[src/rtl/adder_sequencer_pkg.sv]
// Shared definitions for the nibble-serial add/subtract sequencer.
package adder_sequencer_pkg;

  localparam int unsigned NibW = 4;

  typedef enum logic [1:0] {
    StIdle = 2'd0,
    StAdd  = 2'd1,
    StInc  = 2'd2,
    StDone = 2'd3
  } state_e;

endpackage

[src/rtl/adder_sequencer_if.sv]
// Request/result handshake bundle between a requester/consumer and the sequencer.
interface adder_sequencer_if #(
  parameter int unsigned NIBBLES = 4
);
  localparam int unsigned W = 4 * NIBBLES;

  logic         start_valid;
  logic         start_ready;
  logic [W-1:0] op_a;
  logic [W-1:0] op_b;
  logic         sub;
  logic         done_valid;
  logic         done_ready;
  logic [W-1:0] result;
  logic         carryout;
  logic         overflow;
  logic         busy;

  modport master (
    output start_valid, op_a, op_b, sub, done_ready,
    input  start_ready, done_valid, result, carryout, overflow, busy
  );

  modport slave (
    input  start_valid, op_a, op_b, sub, done_ready,
    output start_ready, done_valid, result, carryout, overflow, busy
  );

endinterface

[src/rtl/adder_sequencer_fa4.sv]
// 4-bit adder without carry-in: sum, carry out and signed overflow of the slice.
module adder_sequencer_fa4 (
  input  logic [3:0] a,
  input  logic [3:0] b,
  output logic [3:0] sum,
  output logic       carryout,
  output logic       overflow
);

  assign {carryout, sum} = {1'b0, a} + {1'b0, b};
  assign overflow        = (a[3] == b[3]) & (sum[3] != a[3]);

endmodule

[src/rtl/adder_sequencer.sv]
// Multi-cycle add/subtract that walks the operands one nibble at a time through a single
// 4-bit adder, applying carry-in as an extra +1 pass.
module adder_sequencer
  import adder_sequencer_pkg::*;
#(
  parameter int unsigned NIBBLES = 4
) (
  input  logic             clk,
  input  logic             reset,
  adder_sequencer_if.slave bus
);

  localparam int unsigned W    = NibW * NIBBLES;
  localparam int unsigned IdxW = (NIBBLES > 1) ? $clog2(NIBBLES) : 1;

  state_e            state_q;
  logic [IdxW-1:0]   idx_q;
  logic [W-1:0]      a_q;
  logic [W-1:0]      b_q;
  logic [W-1:0]      result_q;
  logic [NibW-1:0]   s_q;
  logic              cin_q;
  logic              c1_q;
  logic              carry_q;
  logic              ovf_q;
  logic              busy_q;
  logic              done_q;

  logic [31:0]       base;
  logic              last;
  logic [NibW-1:0]   fa_a;
  logic [NibW-1:0]   fa_b;
  logic [NibW-1:0]   fa_sum;
  logic              fa_cout;
  logic              fa_ovf_unused;
  logic              wr_cout;
  logic              ovf_next;

  always_comb begin
    base = 32'(idx_q) * NibW;
    last = (idx_q == IdxW'(NIBBLES - 1));
    fa_a = a_q[base +: NibW];
    fa_b = b_q[base +: NibW];
    if (state_q == StInc) begin
      fa_a = s_q;
      fa_b = 4'b0001;
    end
    // c1 and the +1 carry are mutually exclusive, so OR is the combined carry
    wr_cout  = (state_q == StInc) ? (c1_q | fa_cout) : fa_cout;
    ovf_next = (a_q[W-1] == b_q[W-1]) & (fa_sum[NibW-1] != a_q[W-1]);
  end

  adder_sequencer_fa4 u_fa4 (
    .a        (fa_a),
    .b        (fa_b),
    .sum      (fa_sum),
    .carryout (fa_cout),
    .overflow (fa_ovf_unused)
  );

  always_ff @(posedge clk) begin
    if (reset) begin
      state_q  <= StIdle;
      idx_q    <= '0;
      a_q      <= '0;
      b_q      <= '0;
      result_q <= '0;
      s_q      <= '0;
      cin_q    <= 1'b0;
      c1_q     <= 1'b0;
      carry_q  <= 1'b0;
      ovf_q    <= 1'b0;
      busy_q   <= 1'b0;
      done_q   <= 1'b0;
    end else begin
      unique case (state_q)
        StIdle: begin
          if (bus.start_valid) begin
            a_q      <= bus.op_a;
            b_q      <= bus.sub ? ~bus.op_b : bus.op_b;
            cin_q    <= bus.sub;
            idx_q    <= '0;
            result_q <= '0;
            carry_q  <= 1'b0;
            ovf_q    <= 1'b0;
            busy_q   <= 1'b1;
            state_q  <= StAdd;
          end
        end
        StAdd, StInc: begin
          if (state_q == StAdd) begin
            s_q  <= fa_sum;
            c1_q <= fa_cout;
          end
          if (state_q == StAdd && cin_q) begin
            state_q <= StInc;
          end else begin
            result_q[base +: NibW] <= fa_sum;
            cin_q                  <= wr_cout;
            idx_q                  <= idx_q + 1'b1;
            if (last) begin
              carry_q <= wr_cout;
              ovf_q   <= ovf_next;
              busy_q  <= 1'b0;
              done_q  <= 1'b1;
              state_q <= StDone;
            end else begin
              state_q <= StAdd;
            end
          end
        end
        StDone: begin
          if (bus.done_ready) begin
            done_q  <= 1'b0;
            state_q <= StIdle;
          end
        end
        default: state_q <= StIdle;
      endcase
    end
  end

  assign bus.start_ready = (state_q == StIdle);
  assign bus.done_valid  = done_q;
  assign bus.busy        = busy_q;
  assign bus.result      = result_q;
  assign bus.carryout    = carry_q;
  assign bus.overflow    = ovf_q;

endmodule

[src/flat_wrapper.sv]
// flat-port wrapper written by rule: the top's interface ports become plain ports
module adder_sequencer_flat import adder_sequencer_pkg::*;
#(
  parameter int unsigned NIBBLES = 4
)
  (clk, reset, bus_start_valid, bus_op_a, bus_op_b, bus_sub, bus_done_ready, bus_start_ready, bus_done_valid, bus_result, bus_carryout, bus_overflow, bus_busy);
  adder_sequencer_if #(.NIBBLES(NIBBLES)) bus_i ();
  input  logic clk;
  input  logic reset;
  input wire logic [$bits(bus_i.start_valid)-1:0] bus_start_valid;
  input wire logic [$bits(bus_i.op_a)-1:0] bus_op_a;
  input wire logic [$bits(bus_i.op_b)-1:0] bus_op_b;
  input wire logic [$bits(bus_i.sub)-1:0] bus_sub;
  input wire logic [$bits(bus_i.done_ready)-1:0] bus_done_ready;
  output wire logic [$bits(bus_i.start_ready)-1:0] bus_start_ready;
  output wire logic [$bits(bus_i.done_valid)-1:0] bus_done_valid;
  output wire logic [$bits(bus_i.result)-1:0] bus_result;
  output wire logic [$bits(bus_i.carryout)-1:0] bus_carryout;
  output wire logic [$bits(bus_i.overflow)-1:0] bus_overflow;
  output wire logic [$bits(bus_i.busy)-1:0] bus_busy;
  assign bus_i.start_valid = bus_start_valid;
  assign bus_i.op_a = bus_op_a;
  assign bus_i.op_b = bus_op_b;
  assign bus_i.sub = bus_sub;
  assign bus_i.done_ready = bus_done_ready;
  assign bus_start_ready = bus_i.start_ready;
  assign bus_done_valid = bus_i.done_valid;
  assign bus_result = bus_i.result;
  assign bus_carryout = bus_i.carryout;
  assign bus_overflow = bus_i.overflow;
  assign bus_busy = bus_i.busy;
  adder_sequencer #(.NIBBLES(NIBBLES)) u_core (.clk(clk), .reset(reset), .bus(bus_i));
endmodule
[config.mk]
export PLATFORM = ihp-sg13g2
export DESIGN_NAME = adder_sequencer_flat
export DESIGN_NICKNAME = d
export VERILOG_FILES = /design/src/rtl/adder_sequencer_pkg.sv /design/src/rtl/adder_sequencer_if.sv /design/src/rtl/adder_sequencer_fa4.sv /design/src/rtl/adder_sequencer.sv /design/src/flat_wrapper.sv
export SDC_FILE = /design/constraint.sdc
export NUM_CORES = 1
export LEC_CHECK = 0
export ABC_AREA = 0
export BUFFER_PORTS_ARGS = -buffer_cell sg13g2_buf_2
export CORE_MARGIN = 22
export CORE_UTILIZATION = 42
export CTS_CLUSTER_DIAMETER = 30
export DETAILED_ROUTE_END_ITERATION = 6
export PLACE_DENSITY = 0.65
export SKIP_LAST_GASP = 1
export SYNTH_ARGS = -nofsm -noshare
export SYNTH_HDL_FRONTEND = slang
export SYNTH_SLANG_ARGS = --single-unit
[constraint.sdc]
create_clock -name clk -period 1.55 [get_ports clk]
set_input_delay 0.155 -clock clk [delete_from_list [all_inputs] [get_ports clk]]
set_output_delay 0.155 -clock clk [all_outputs]
set_load 0.01 [all_outputs]
Yosys cells after proc, flatten, opt, wreduce, memory -nomap -nowiden
Cells that the tools add are included.
{ "word_totals": {"in_bits": 37, "wordCells": 77, "output_inout_bits": 21, "ff_bits": 62} }
{ "classes": {"add_sub_neg": 3, "n_shift": 4, "bitwise": 3, "reduce_logical": 11, "n_eq_ne": 10, "mux": 34} }
{ "ops": {"columns": ["operator", "count"], "rows": [
  ["16-bit two-way mux", 3],
  ["4-bit negation with 34-bit output", 1],
  ["4-bit by 34-bit variable shift with 16-bit output (first input constant)", 1],
  ["4-bit by 34-bit variable part select with 16-bit output", 1],
  ["16-bit one-hot mux with 2 select lines", 1],
  ["16-bit by 5-bit variable part select with 4-bit output", 2],
  ["16-bit bitwise mux", 1],
  ["16-bit NOT", 1],
  ["1-bit two-way mux", 14],
  ["2-bit two-way mux", 6],
  ["1-bit one-hot mux with 2 select lines", 5],
  ["4-bit two-way mux", 2],
  ["4-bit AND reduction", 2],
  ["2-bit equality test (second input constant)", 3],
  ["2-bit inequality test (second input constant)", 3],
  ["2-bit one-hot mux with 3 select lines", 1],
  ["2-bit AND reduction", 3],
  ["4-bit by 4-bit adder with 5-bit output", 1],
  ["2-bit one-hot mux with 2 select lines", 1],
  ["2-bit nonzero test", 2],
  ["3-bit AND reduction", 1],
  ["2-bit by 1-bit adder with 2-bit output (second input constant)", 1],
  ["2-bit by 1-bit equality test with 1-bit output (second input constant)", 1],
  ["2-bit logical NOT", 1],
  ["7 further kinds", 7]
]} }

Depth between registers and ports, before layout
Gate-level depths: netlist of run 1.
{ "logic_depth": {"word_depth": 8, "mapped_depth": 9} }

By module
From an unflattened synthesis of run 1, not the netlist that was laid out.
{ "unflattened": {"cells_unflattened": 380, "hier_area_um2": 6315.9} }
{ "modules_own_cells": {"columns": ["mod", "seq_area_each_um2", "instances", "cells_each", "area_per_inst_um2"], "rows": [
  ["adder_sequencer", 3037.3, 1, 354, 6038.3],
  ["adder_sequencer_fa4", 0.0, 1, 26, 277.6]
]} }

Worst setup path after synthesis of run 1
OpenSTA, ideal clock, no wires.
{ "synth_path": {"path_kind": "register to register", "startpoint": "reg u_core.idx_q[0]", "endpoint": "reg u_core.ovf_q, in the netlist u_core.bus.overflow", "n_path_buf": 1, "setup_time_ns": 0.127, "arrival_time_ns": 1.342, "stages_incl_launch_ff": 9, "setup_slack_ns": 0.081, "period_less_slack_ns": 1.469, "cell_sequence": "dfrbpq_1 > buf_16 > mux2_1 > and4_1 > nor4_2 > a21oi_1 > a22oi_1 > mux2_1 > o21ai_1"} }
{ "synth_between": {"elab_chain_len": 8, "word_cells_on_any_way": 13, "cone_classes": "add/sub (1); eq/ne (3); shift (2); mux (5); bitwise (1); reduce/logical (1)"} }
{ "synth_lines": {"columns": ["element", "line", "rtl"], "rows": [
  ["from (decl)", "adder_sequencer.sv:17", "logic [IdxW-1:0] idx_q;"],
  ["from (signal assigned)", "adder_sequencer.sv:100", "idx_q <= idx_q + 1'b1;"],
  ["16-bit by 5-bit variable part select with 4-bit output, on equally long branches", "adder_sequencer.sv:42, adder_sequencer.sv:43", null],
  ["4-bit two-way mux", "adder_sequencer.sv:44", "if (state_q == StInc) begin"],
  ["4-bit by 4-bit adder with 5-bit output", "adder_sequencer_fa4.sv:10", "assign {carryout, sum} = {1'b0, a} + {1'b0, b};"],
  ["1-bit inequality test", "adder_sequencer.sv:50", "ovf_next = (a_q[W-1] == b_q[W-1]) & (fa_sum[NibW-1] != a_q[W-1]);"],
  ["1-bit bitwise AND", "adder_sequencer.sv:50", null],
  ["1-bit two-way mux", "adder_sequencer.sv:101", "if (last) begin"],
  ["1-bit two-way mux", "adder_sequencer.sv:95", "if (state_q == StAdd && cin_q) begin"],
  ["1-bit one-hot mux with 2 select lines", "adder_sequencer.sv:76", "unique case (state_q)"],
  ["to (signal assigned)", "adder_sequencer.sv:103", "ovf_q <= ovf_next;"],
  ["to (decl)", "adder_sequencer.sv:25", "logic ovf_q;"]
]} }
Several ways; a longest one is shown, not always the timed one. The select of a mux whose other input is x is not followed.
A chain may end at the register's enable or synchronous reset.

Worst setup path in the final report of run 1
{ "layout_path": {"startpoint": "reg u_core.idx_q[0]", "endpoint": "reg u_core.result_q[7], in the netlist u_core.bus.result[7]"} }
{ "layout_between": {"elab_chain_len": 7, "word_cells_on_any_way": 11, "cone_classes": "add/sub (2); shift (4); mux (5)"} }
{ "layout_lines": {"columns": ["element", "line", "rtl"], "rows": [
  ["16-bit by 5-bit variable part select with 4-bit output, on equally long branches", "adder_sequencer.sv:42, adder_sequencer.sv:43", null],
  ["4-bit two-way mux", "adder_sequencer.sv:44", null],
  ["4-bit by 4-bit adder with 5-bit output", "adder_sequencer_fa4.sv:10", null],
  ["4-bit by 34-bit variable part select with 16-bit output", "adder_sequencer.sv:98", "result_q[base +: NibW] <= fa_sum;"],
  ["16-bit bitwise mux *", "adder_sequencer.sv:98", null],
  ["16-bit two-way mux *", "adder_sequencer.sv:95", null],
  ["16-bit one-hot mux with 2 select lines *", "adder_sequencer.sv:76", null],
  ["to (signal, indexed assignment)", "adder_sequencer.sv:98", null],
  ["to (decl)", "adder_sequencer.sv:20", "logic [W-1:0] result_q;"]
]} }
Every way passes the cells marked *; elsewhere a longest branch is shown, timed or not. The select of a mux whose other input is x is not followed.

==> results by group, run 1 <==
Run status
  • Status: complete, but fails checks
  • Failing checks: max-fanout violations

Route
  • Via Count: 3089
  • DR WL Metal3: 5.27 mm
  • Post-DRT Antenna Nets: 0
  • Metal2 WL: 7.28 mm
  • Vias per inst: 5.44
  • # DRC: 0
  • DRT Wirelength: 12.8 mm
  • Drt wl/cell: 22.6 um
  • DR iter-0 viols: 155
  • WL Metal4: 282 um
  • First drt pass iteration count: 4

Setup path
  • Crit path buf inv count: 2
  • WS Path Type: reg -> reg
  • Reg2reg setup slack: 0.10 ns
  • Setup crit start kind: flip-flop
  • Worst EP arrival: 1.67 ns
  • Crit. End Element: flip-flop
  • Reg-to-Reg End: u_core.bus.result[7]
  • Delay-heaviest family, CP: simple AND/OR/NAND/NOR gates
  • Reg2reg start: u_core.idx_q[0]
  • Worst path depth: 9
  • Slowest CP cell: mux4_1
  • Reg2Reg Depth: 9
  • Crit path cell chain: buf_4, mux4_1, and2_1, and4_1, or3_1, a22oi_1, buf_2, a22oi_1, nor2_1
  • CP Data Required Time: 1.77 ns
  • CP most frequent cell: a22oi_1
  • Slowest cell delay on critical path: 0.24 ns
  • CP max FO: 5

STA
  • Tcrit/Tclk final: 93.5%
  • PnR worst setup slack: 0.101 ns
  • Max-slew headroom: 84.8%
  • Final Hold Fails: 0
  • Clock Skews: 0.0113 ns
  • Period minus WS final: 1.45 ns
  • Max-fanout violation count: 1
  • Final setup TNS: 0 ns
  • Final Setup Violations: 0
  • Unrepaired setup endpoints after global routing: false
  • Slew Viols, Final: 0
  • Fmax: 690 MHz
  • Worst-Margin Slew: 0.381 ns

Floorplan
  • Initial core utilization: 42.6%
  • Core area: 14800 um2
  • IO Pins: 58
  • Tapcells: 0
  • FP Rows: 32
  • Die width: 167 um
  • Die area: 27700 um2
  • Die H: 167 um

Placed design
  • Post-placement setup slack: 0.0188 ns
  • Port Buffer Count: 57
  • Final HPWL DP: 10.2 mm
  • Placed cell area: 7370 um2
  • Final GP Congestion: 0.501

Synthesis
  • Synth cell count leaders: 65 x nor2_1, 62 x dfrbpq_1, 61 x nand2_1, 32 x a21oi_1, 24 x a22oi_1
  • Post-synth top area cell: dfrbpq_1
  • Post-synthesis register bit count: 62
  • Area share of the largest cell type after synthesis: 48.2%
  • Unique cell type count in the Yosys netlist: 32
  • Post-synthesis average cell area: 16.0 um2
  • Most numerous cell in the Yosys netlist: nor2_1
  • Most common flop cell mapped by yosys: dfrbpq_1
  • Gate Count Post-Synth: 395
  • Mapped Area: 6310 um2
  • Sequential fraction of the synthesis area: 48.2%
  • Area contributors post-synth: dfrbpq_1 48%, nor2_1 7.5%, nand2_1 7.0%
  • Yosys warns: 1

Min path
  • Hold Path Origin: bus_op_b[9]
  • Hold Path End: u_core.b_q[9]
  • Worst min path class: in -> reg
  • Hold depth: 4

Job
  • Max_cap viols: 0

Finish
  • Fill cell count: 872
  • Final #Nets: 605
  • Fraction of layout cells with a size suffix above 1: 16.5%
  • # diodes: 0
  • Cell area after layout: 8080 um2
  • Area delta synth->final: 28.1%

Clocking
  • CTS buffer count: 17
  • CTS root buffer: buf_4
  • CTS tree: done
  • Worst-Skew Late Latency: 0.34 ns
  • TritonCTS Sinks: 62
  • Clock transition at path regs: 0.03 ns
  • Clock buffer depth: 2
  • H-tree depth: 4

Global routing
  • Overflow after GRT: 0
  • Initial antenna violation count: 0
  • First-pass GRT wire length: 20.5 mm
  • Total GRT Usage: 6.46%
  • Largest net degree at the start of global routing: 17
  • Vias in the first global route: 3306

Power
  • Maximum vdd drop: 10.0 mV
  • Power Dens Cells: 507 nW/um2
  • Lkg Pwr: 0.458 uW
sequential cells by signal, indices dropped and copies added (netlist names), 2 cells and up:
| register | flops |
|---|---|
| u_core.a_q | 16 |
| u_core.b_q | 16 |
| u_core.bus.result | 16 |
| u_core.idx_q | 2 |
| u_core.s_q | 4 |
| u_core.state_q | 2 |
per-layer routing:
layer	up-vias	GRT usage [%]	part of all wire, %
Metal1	1684	-	-
Metal2	1353	16.7	57
Metal4	0	0.0649	2.2
Metal5	-	0	0
Metal3	52	9.85	41
where the power goes:
| part | internal [uW] | switching, uW |
|---|---|---|
| sequential | 2290 | 48.4 |
| combinational | 253 | 283 |
| clock | 781 | 449 |
| total | 3320 | 780 |
tightest hold or removal path: stages:
cell and delay, ns:
buf_2 0.06, xor2_1 0.05, nor2_1 0.06, nor3_1 0.04
layout by cell type (no fill, tap or decap):
cell type,Yosys,routed
nand2_1,61,61
xor2_1,23,23
dfrbpq_1,62,60
dfrbpq_2,0,2
or3_1,1,1
nand2b_1,4,4
or2_1,1,1
a22oi_1,24,24
mux4_1,3,3
tiehi,1,62
a21oi_2,0,1
nor2_1,65,65
nor2b_2,2,2
buf_1,17,30
nor4_1,3,3
dlygate4sd3_1,0,17
buf_8,3,19
nor3_1,22,22
a21o_1,7,7
and2_1,7,6
a221oi_1,4,4
and4_1,3,3
nor2b_1,5,5
buf_4,2,5
buf_2,1,63
nor4_2,1,1
nand3_1,5,5
xnor2_1,2,2
and3_1,2,2
inv_1,10,12
and2_2,0,1
mux2_1,9,9
nand3b_1,2,2
o21ai_1,10,10
a21oi_1,32,31
worst max path at each step:
stage | start | end | slack [ns]
2_1_floorplan | u_core.idx_q[0] | u_core.bus.overflow | 0.08
3_3_place_gp | u_core.idx_q[0] | u_core.bus.result[7] | 0.07
3_5_place_dp | u_core.idx_q[0] | u_core.bus.result[11] | 0.02
4_1_cts | u_core.idx_q[0] | u_core.bus.carryout | 0.02
5_1_grt | u_core.state_q[1] | u_core.bus.carryout | 0.004
6_report | u_core.idx_q[0] | u_core.bus.result[7] | 0.10
metrics by stage:
| step | instances | hold WS (ns) | utilization (%) | total power [uW] |
|---|---|---|---|---|
| after detailed placement | 531 | 0.283 | 49.8 | 2850 |
| after global placement | 531 | 0.281 | 49.8 | 2840 |
| final | 568 | 0.0527 | 54.6 | 4100 |
| after global routing | 568 | 0.0262 | 54.6 | 4260 |
| after floorplan | 456 | 0.261 | - | 2670 |
| after CTS | 566 | 0.00721 | 54.3 | 4120 |
cells by family after synthesis:
family / synth area share, %
other cells: 0.115
xor+xnor: 5.75
buf+inv: 5.27
mux: 4.40
flops: 48.2
simple gates: 23.8
compound gates: 12.5
what timing repair did:
item,CTS,global route
setup buffers,0,1
endpoints found under the setup margin,0,10
hold endpoints to repair,16,2
gates resized for setup,0,5
hold buffers,16,1
area by class of cell:
| type | instances | area, um2 | share of cell area (%) |
|---|---|---|---|
| repair buffers | 117 | 1200 | 14.8 |
| clock inverters | 2 | 10.9 | 0.135 |
| inverters | 10 | 54.4 | 0.674 |
| tie cells | 62 | 450 | 5.57 |
| flip-flops and latches | 62 | 3040 | 37.6 |
| clock buffers | 17 | 392 | 4.85 |
| multi-input cells | 298 | 2940 | 36.3 |
(Power assumes the default switching activity.)
==> run 2, diff against run 1 <==
- SYNTH_HIERARCHICAL: default -> 1
==> results by group, run 2 <==
Route
  • Via Count: 3077 (-0.39%)
  • Drt wl/cell: 22.2 um (-1.5%)
  • WL Metal4: 259 um (-8.2%)
  • Post-DRT Antenna Nets: 0 (unchanged)
  • DRT Wirelength: 12.6 mm (-2.1%)
  • # DRC: 0 (unchanged)
  • Metal2 WL: 6.76 mm (-7.1%)
  • DR WL Metal3: 5.55 mm (+5.3%)
  • First drt pass iteration count: 4 (unchanged)
  • DR iter-0 viols: 165 (+6.5%)
  • Vias per inst: 5.45 (+0.14%)

Finish
  • Fraction of layout cells with a size suffix above 1: 18.1% (+1.5 points)
  • Fin util: 55.3% (+0.71 points)
  • Fill cell count: 818 (-6.2%)
  • Non-filler cells, final: 565 (-0.53%)
  • Most frequent cells in the layout: 62 x tiehi, 61 x buf_2, 61 x dfrbpq_1
  • Commonest non-fill, non-tap cell in the layout: tiehi
  • Final #Nets: 602 (-0.50%)
  • Area delta synth->final: 29.6%
  • # diodes: 0 (unchanged)

Synthesis
  • Gate Count Post-Synth: 378 (-4.3%)
  • Post-synthesis average cell area: 16.6 um2 (+4.2%)
  • Yosys warns: 5 (+4)
  • Mapped Area: 6290 um2 (-0.26%)

Floorplan
  • Die width: 166 um (about the same)
  • Initial core utilization: 42.7% (+0.057 points)
  • IO Pins: 58 (unchanged)
  • Die area: 27700 um2 (-0.19%)
  • Tapcells: 0 (unchanged)
  • Core area: 14700 um2 (-0.39%)
  • FP Rows: 32 (unchanged)
  • Die H: 166 um (about the same)

Clocking
  • CTS tree: done
  • Clock transition at path regs: 0.03 ns (about the same)
  • CTS buffer count: 17 (unchanged)
  • Worst-Skew Late Latency: 0.33 ns (about the same)
  • TritonCTS Sinks: 62 (unchanged)
  • H-tree depth: 4 (unchanged)
  • Clock buffer depth: 2 (unchanged)
  • CTS root buffer: buf_4

Placed design
  • Post-placement setup slack: -0.0544 ns (-0.0732 ns)
  • Final GP Congestion: 0.518 (+3.5%)
  • Final HPWL DP: 9.87 mm (-2.8%)
  • Port Buffer Count: 57 (unchanged)
  • Placed instance count: 520 (-2.1%)

STA
  • Unrepaired setup endpoints after global routing: true
  • Clock Skews: 0.0104 ns (-0.000956 ns)
  • Tcrit/Tclk final: 110% (+16 points)
  • Period minus WS final: 1.70 ns (+0.249 ns)
  • Worst-Margin Slew: 0.323 ns (-0.0581 ns)
  • Slew Viols, Final: 0 (unchanged)
  • Final Hold Fails: 0 (unchanged)
  • Hold WS: 0.0188 ns (-0.0339 ns)
  • Max-slew headroom: 87.1% (+2.3 points)
  • Max-fanout violation count: 1 (unchanged)
  • Fmax: 589 MHz (-15%)
  • PnR worst setup slack: -0.148 ns (-0.249 ns)
  • Final Setup Violations: 8 (+8)

Global routing
  • Total GRT Usage: 6.28% (-0.18 points)
  • First-pass GRT wire length: 19.8 mm (-3.4%)
  • Overflow after GRT: 0 (unchanged)
  • Initial antenna violation count: 0 (unchanged)
  • Largest net degree at the start of global routing: 17 (unchanged)
  • Vias in the first global route: 3076 (-7.0%)

Power
  • Total Power: 4100 uW (about the same)
  • Lkg Pwr: 0.456 uW (-0.30%)
  • Maximum vdd drop: 15.4 mV (+53%)
  • Power Dens Cells: 502 nW/um2 (-0.94%)

Min path
  • Hold depth: 3 (-1)
  • Worst min path class: in -> reg

Setup path
  • Crit path cell chain: buf_8, mux4_1, mux2_1, nand3_1, buf_1, a221oi_1, or3_1, nor3_2, or3_1, a221oi_1
  • CP Data Required Time: 1.74 ns (-0.03 ns)
  • Reg2Reg Depth: 10 (+1)
  • Setup crit start kind: flip-flop
  • Crit. End Element: flip-flop
  • Crit path buf inv count: 2 (unchanged)
  • Worst EP arrival: 1.89 ns (+0.22 ns)
  • Slowest CP cell: dfrbpq_2
  • WS Path Type: reg -> reg
  • Slowest cell delay on critical path: 0.19 ns (-0.05 ns)
  • Worst path depth: 10 (+1)
  • Delay-heaviest family, CP: simple AND/OR/NAND/NOR gates
  • CP max FO: 8 (+3)

Run status
  • Failing checks: max-fanout violations, negative setup slack
  • Status: complete, but fails checks

Job
  • Max_cap viols: 0 (unchanged)
## run 2: changes by cell type in the layout (fill, tap and decap cells not counted), sizes merged, moves of 4 or more
cell	change
o21ai	+32
nor4	-4
a21oi	+4
xor2	-4
buf	+17
nor2	-25
mux4	+5
a22oi	-23
mux2	-5
a221oi	+5
## run 2: worst reg2reg max path: stages, from the launching register on
cell      delay, ns
dfrbpq_2       0.19
buf_8          0.09
mux4_1         0.19
mux2_1         0.13
nand3_1        0.16
buf_1          0.11
a221oi_1       0.17
or3_1          0.18
nor3_2         0.06
or3_1          0.15
a221oi_1       0.13
## run 2: area by class of cell
class | count | area (um2) | share of cell area [%]
tie | 62 | 450 | 5.52
clock buffer | 17 | 392 | 4.81
sequential | 62 | 3040 | 37.3
clock inverter | 2 | 10.9 | 0.134
inverter | 8 | 43.5 | 0.534
timing repair buffer | 133 | 1310 | 16.0
multi-input combinational | 281 | 2910 | 35.7
## run 2: where the power goes
| group | switching [uW] | total, uW | internal, uW |
|---|---|---|---|
| clock | 446 | 1230 | 780 |
| combinational | 286 | 548 | 262 |
| sequential | 40.1 | 2320 | 2280 |
| total | 772 | 4100 | 3320 |
## run 2: timing repair
| item | 4_1_cts | 5_1_grt |
|---|---|---|
| hold buffers | 16 | 0 |
| setup buffers | 8 | 5 |
| setup endpoints to repair | 7 | 13 |
| gates resized for setup | 9 | 7 |
| pin swaps | 9 | 10 |
| hold endpoints to repair | 16 | 0 |
## run 2: routing by layer
metal | GRT usage [%] | share of wire, % | vias to the layer above
Metal1 | - | - | 1666
Metal2 | 16.2 | 54 | 1364
Metal3 | 9.62 | 44 | 47
Metal4 | 0.0649 | 2.1 | 0
Metal5 | 0 | 0 | -
## run 2: path summary, 6_finish.rpt
check | startpoint | endpoint | slack (ns)
worst min-delay path | bus_op_a[15] | u_core/a_q[15] | 0.02
worst max-delay path | u_core/idx_q[0] | u_core/bus.carryout | -0.15
worst min register to register | u_core/bus.done_valid | u_core/bus.done_valid | 0.28
worst max register to register | u_core/idx_q[0] | u_core/bus.carryout | -0.15
## run 2: per-stage QoR
stage	TNS, ns	area [um2]
after CTS	-0.243	8100
after detailed placement	-0.224	7340
after global placement	0	7340
final	-0.384	8150
after floorplan	-0.0382	6770
after global routing	-1.28	8150
==> run 3, diff against run 2 <==
- CELL_PAD_IN_SITES_DETAIL_PLACEMENT: default -> 0
- CELL_PAD_IN_SITES_GLOBAL_PLACEMENT: default -> 1
- CORE_UTILIZATION: 42 -> 41
- PLACE_DENSITY: 0.65 -> 0.77
==> results by group, run 3 (synthesized netlist as in run 2, its figures left out) <==
Run status
  • Status: complete, but fails checks
  • Failing checks: max-fanout violations, negative setup slack

Floorplan
  • Core area: 14900 um2 (+1.2%)
  • Die width: 168 um (+0.89%)
  • Die area: 28200 um2 (+1.8%)
  • FP Rows: 32 (unchanged)
  • Die H: 168 um (+0.89%)
  • Tapcells: 0 (unchanged)
  • Initial core utilization: 42.2% (-0.50 points)
  • IO Pins: 58 (unchanged)

Global routing
  • Initial antenna violation count: 0 (unchanged)
  • Total GRT Usage: 6.29% (+0.012 points)
  • Vias in the first global route: 3132 (+1.8%)
  • First-pass GRT wire length: 19.9 mm (+0.69%)
  • Overflow after GRT: 0 (unchanged)
  • Largest net degree at the start of global routing: 17 (unchanged)

Route
  • Max layer used: Metal4
  • # DRC: 0 (unchanged)
  • Drt wl/cell: 22.7 um (+2.1%)
  • First drt pass iteration count: 4 (unchanged)
  • DRT Wirelength: 12.7 mm (+0.97%)
  • WL Metal4: 223 um (-14%)
  • Post-DRT Antenna Nets: 0 (unchanged)
  • Via Count: 3049 (-0.91%)
  • Vias per inst: 5.45 (+0.15%)
  • DR iter-0 viols: 174 (+5.5%)
  • DR WL Metal3: 5.43 mm (-2.2%)
  • Metal2 WL: 7.04 mm (+4.1%)

Setup path
  • Reg-to-Reg End: u_core/bus.carryout
  • Crit path from: u_core/idx_q[0]
  • Crit path capture: u_core/bus.carryout
  • Setup crit start kind: flip-flop
  • Reg2reg setup slack: -0.06 ns (+0.08 ns)
  • CP max FO: 8 (unchanged)
  • Reg2reg start: u_core/idx_q[0]
  • Crit. End Element: flip-flop
  • Reg2Reg Depth: 10 (unchanged)
  • CP Data Required Time: 1.74 ns (about the same)
  • Worst EP arrival: 1.80 ns (-0.09 ns)
  • WS Path Type: reg -> reg

Clocking
  • Clock buffer depth: 2 (unchanged)
  • H-tree depth: 4 (unchanged)
  • Worst-Skew Late Latency: 0.33 ns (about the same)
  • CTS root buffer: buf_4
  • TritonCTS Sinks: 62 (unchanged)
  • CTS tree: done
  • CTS buffer count: 17 (unchanged)
  • Clock transition at path regs: 0.03 ns (about the same)

Finish
  • Area delta synth->final: 28.7%
  • Cell area after layout: 8090 um2 (-0.73%)
  • Most frequent cells in the layout: 64 x buf_2, 62 x tiehi, 61 x dfrbpq_1
  • Commonest non-fill, non-tap cell in the layout: buf_2
  • Final #Nets: 596 (-1.0%)
  • Fraction of layout cells with a size suffix above 1: 17.4% (-0.70 points)
  • Fill cell count: 865 (+5.7%)
  • # diodes: 0 (unchanged)
  • Fin util: 54.2% (-1.0 points)

Job
  • Max_cap viols: 0 (unchanged)

STA
  • PnR worst setup slack: -0.0646 ns (+0.0836 ns)
  • Tcrit/Tclk final: 104% (-5.4 points)
  • Period minus WS final: 1.61 ns (-0.0836 ns)
  • Worst-Margin Slew: 0.356 ns (+0.0327 ns)
  • Clock Skews: 0.00359 ns (-0.00679 ns)
  • Max-slew headroom: 85.8% (-1.3 points)
  • Max-fanout violation count: 1 (unchanged)
  • Final Hold Fails: 0 (unchanged)
  • Slew Viols, Final: 0 (unchanged)
  • Unrepaired setup endpoints after global routing: true
  • Fmax: 619 MHz (+5.2%)
  • Final Setup Violations: 2 (-6)

Power
  • Lkg Pwr: 0.467 uW (+2.3%)
  • Power Dens Cells: 505 nW/um2 (+0.51%)
  • Maximum vdd drop: 8.53 mV (-45%)
  • Total Power: 4090 uW (-0.23%)

Placed design
  • Final HPWL DP: 9.91 mm (+0.38%)
  • Port Buffer Count: 57 (unchanged)
  • Final GP Congestion: 0.511 (-1.5%)
  • Placed cell area: 7310 um2 (-0.37%)

Min path
  • Worst min path class: in -> reg
run 3: worst max-delay path: stages, from the launching register on:
cell and delay, ns:
dfrbpq_2 0.20, buf_16 0.09, mux4_1 0.20, a21o_1 0.11, nand3_1 0.15, buf_1 0.10
a221oi_1 0.14, or3_1 0.13, nor3_1 0.05, or3_1 0.16, a221oi_1 0.15
run 3: routing by layer:
layer / global-route usage (%) / vias to the layer above
Metal1: - / 1652
Metal2: 16.4 / 1345
Metal3: 9.55 / 52
Metal4: 0 / 0
Metal5: 0 / -
run 3: how the worst min path moves through the flow:
stage | startpoint | endpoint | slack, ns | depth (start not counted)
2_1_floorplan | bus_op_a[0] | u_core/a_q[0] | 0.26 | 2
3_3_place_gp | u_core/bus.done_valid | u_core/bus.done_valid | 0.28 | 2
3_5_place_dp | u_core/bus.done_valid | u_core/bus.done_valid | 0.28 | 2
4_1_cts | bus_op_b[14] | u_core/b_q[14] | 0.04 | 4
5_1_grt | bus_op_b[7] | u_core/b_q[7] | 0.03 | 4
6_report | bus_op_b[14] | u_core/b_q[14] | 0.06 | 4
run 3: through the flow:
step / cells / TNS (ns) / hold WS, ns / worst slack (ns)
floorplan: 439 / -0.0382 / 0.261 / -0.0382
global placement: 516 / 0 / 0.277 / 0.0312
detailed placement: 516 / -0.235 / 0.282 / -0.0596
CTS: 556 / -0.00191 / 0.0428 / -0.00191
global route: 559 / -0.869 / 0.0335 / -0.154
finish: 559 / -0.0695 / 0.0574 / -0.0646
run 3: cell type report:
cell class | count | area [um2] | area share (%)
Clock buffer | 17 | 392 | 4.84
Sequential cell | 62 | 3040 | 37.5
Tie cell | 62 | 450 | 5.56
Clock inverter | 2 | 10.9 | 0.134
Multi-Input combinational cell | 281 | 2880 | 35.6
Inverter | 8 | 43.5 | 0.538
Timing Repair Buffer | 127 | 1280 | 15.8
run 3: where the power goes:
part / switching (uW) / internal, uW / total (uW)
Combinational: 283 / 257 / 540
Sequential: 36.8 / 2280 / 2320
Clock: 448 / 780 / 1230
Total: 768 / 3320 / 4090
run 3: timing repair:
item	4_1_cts	5_1_grt
pin swaps	7	7
hold buffers	17	0
setup buffers	4	4
gates resized for setup	6	5
endpoints found under the hold margin	17	0
setup endpoints to repair	8	13
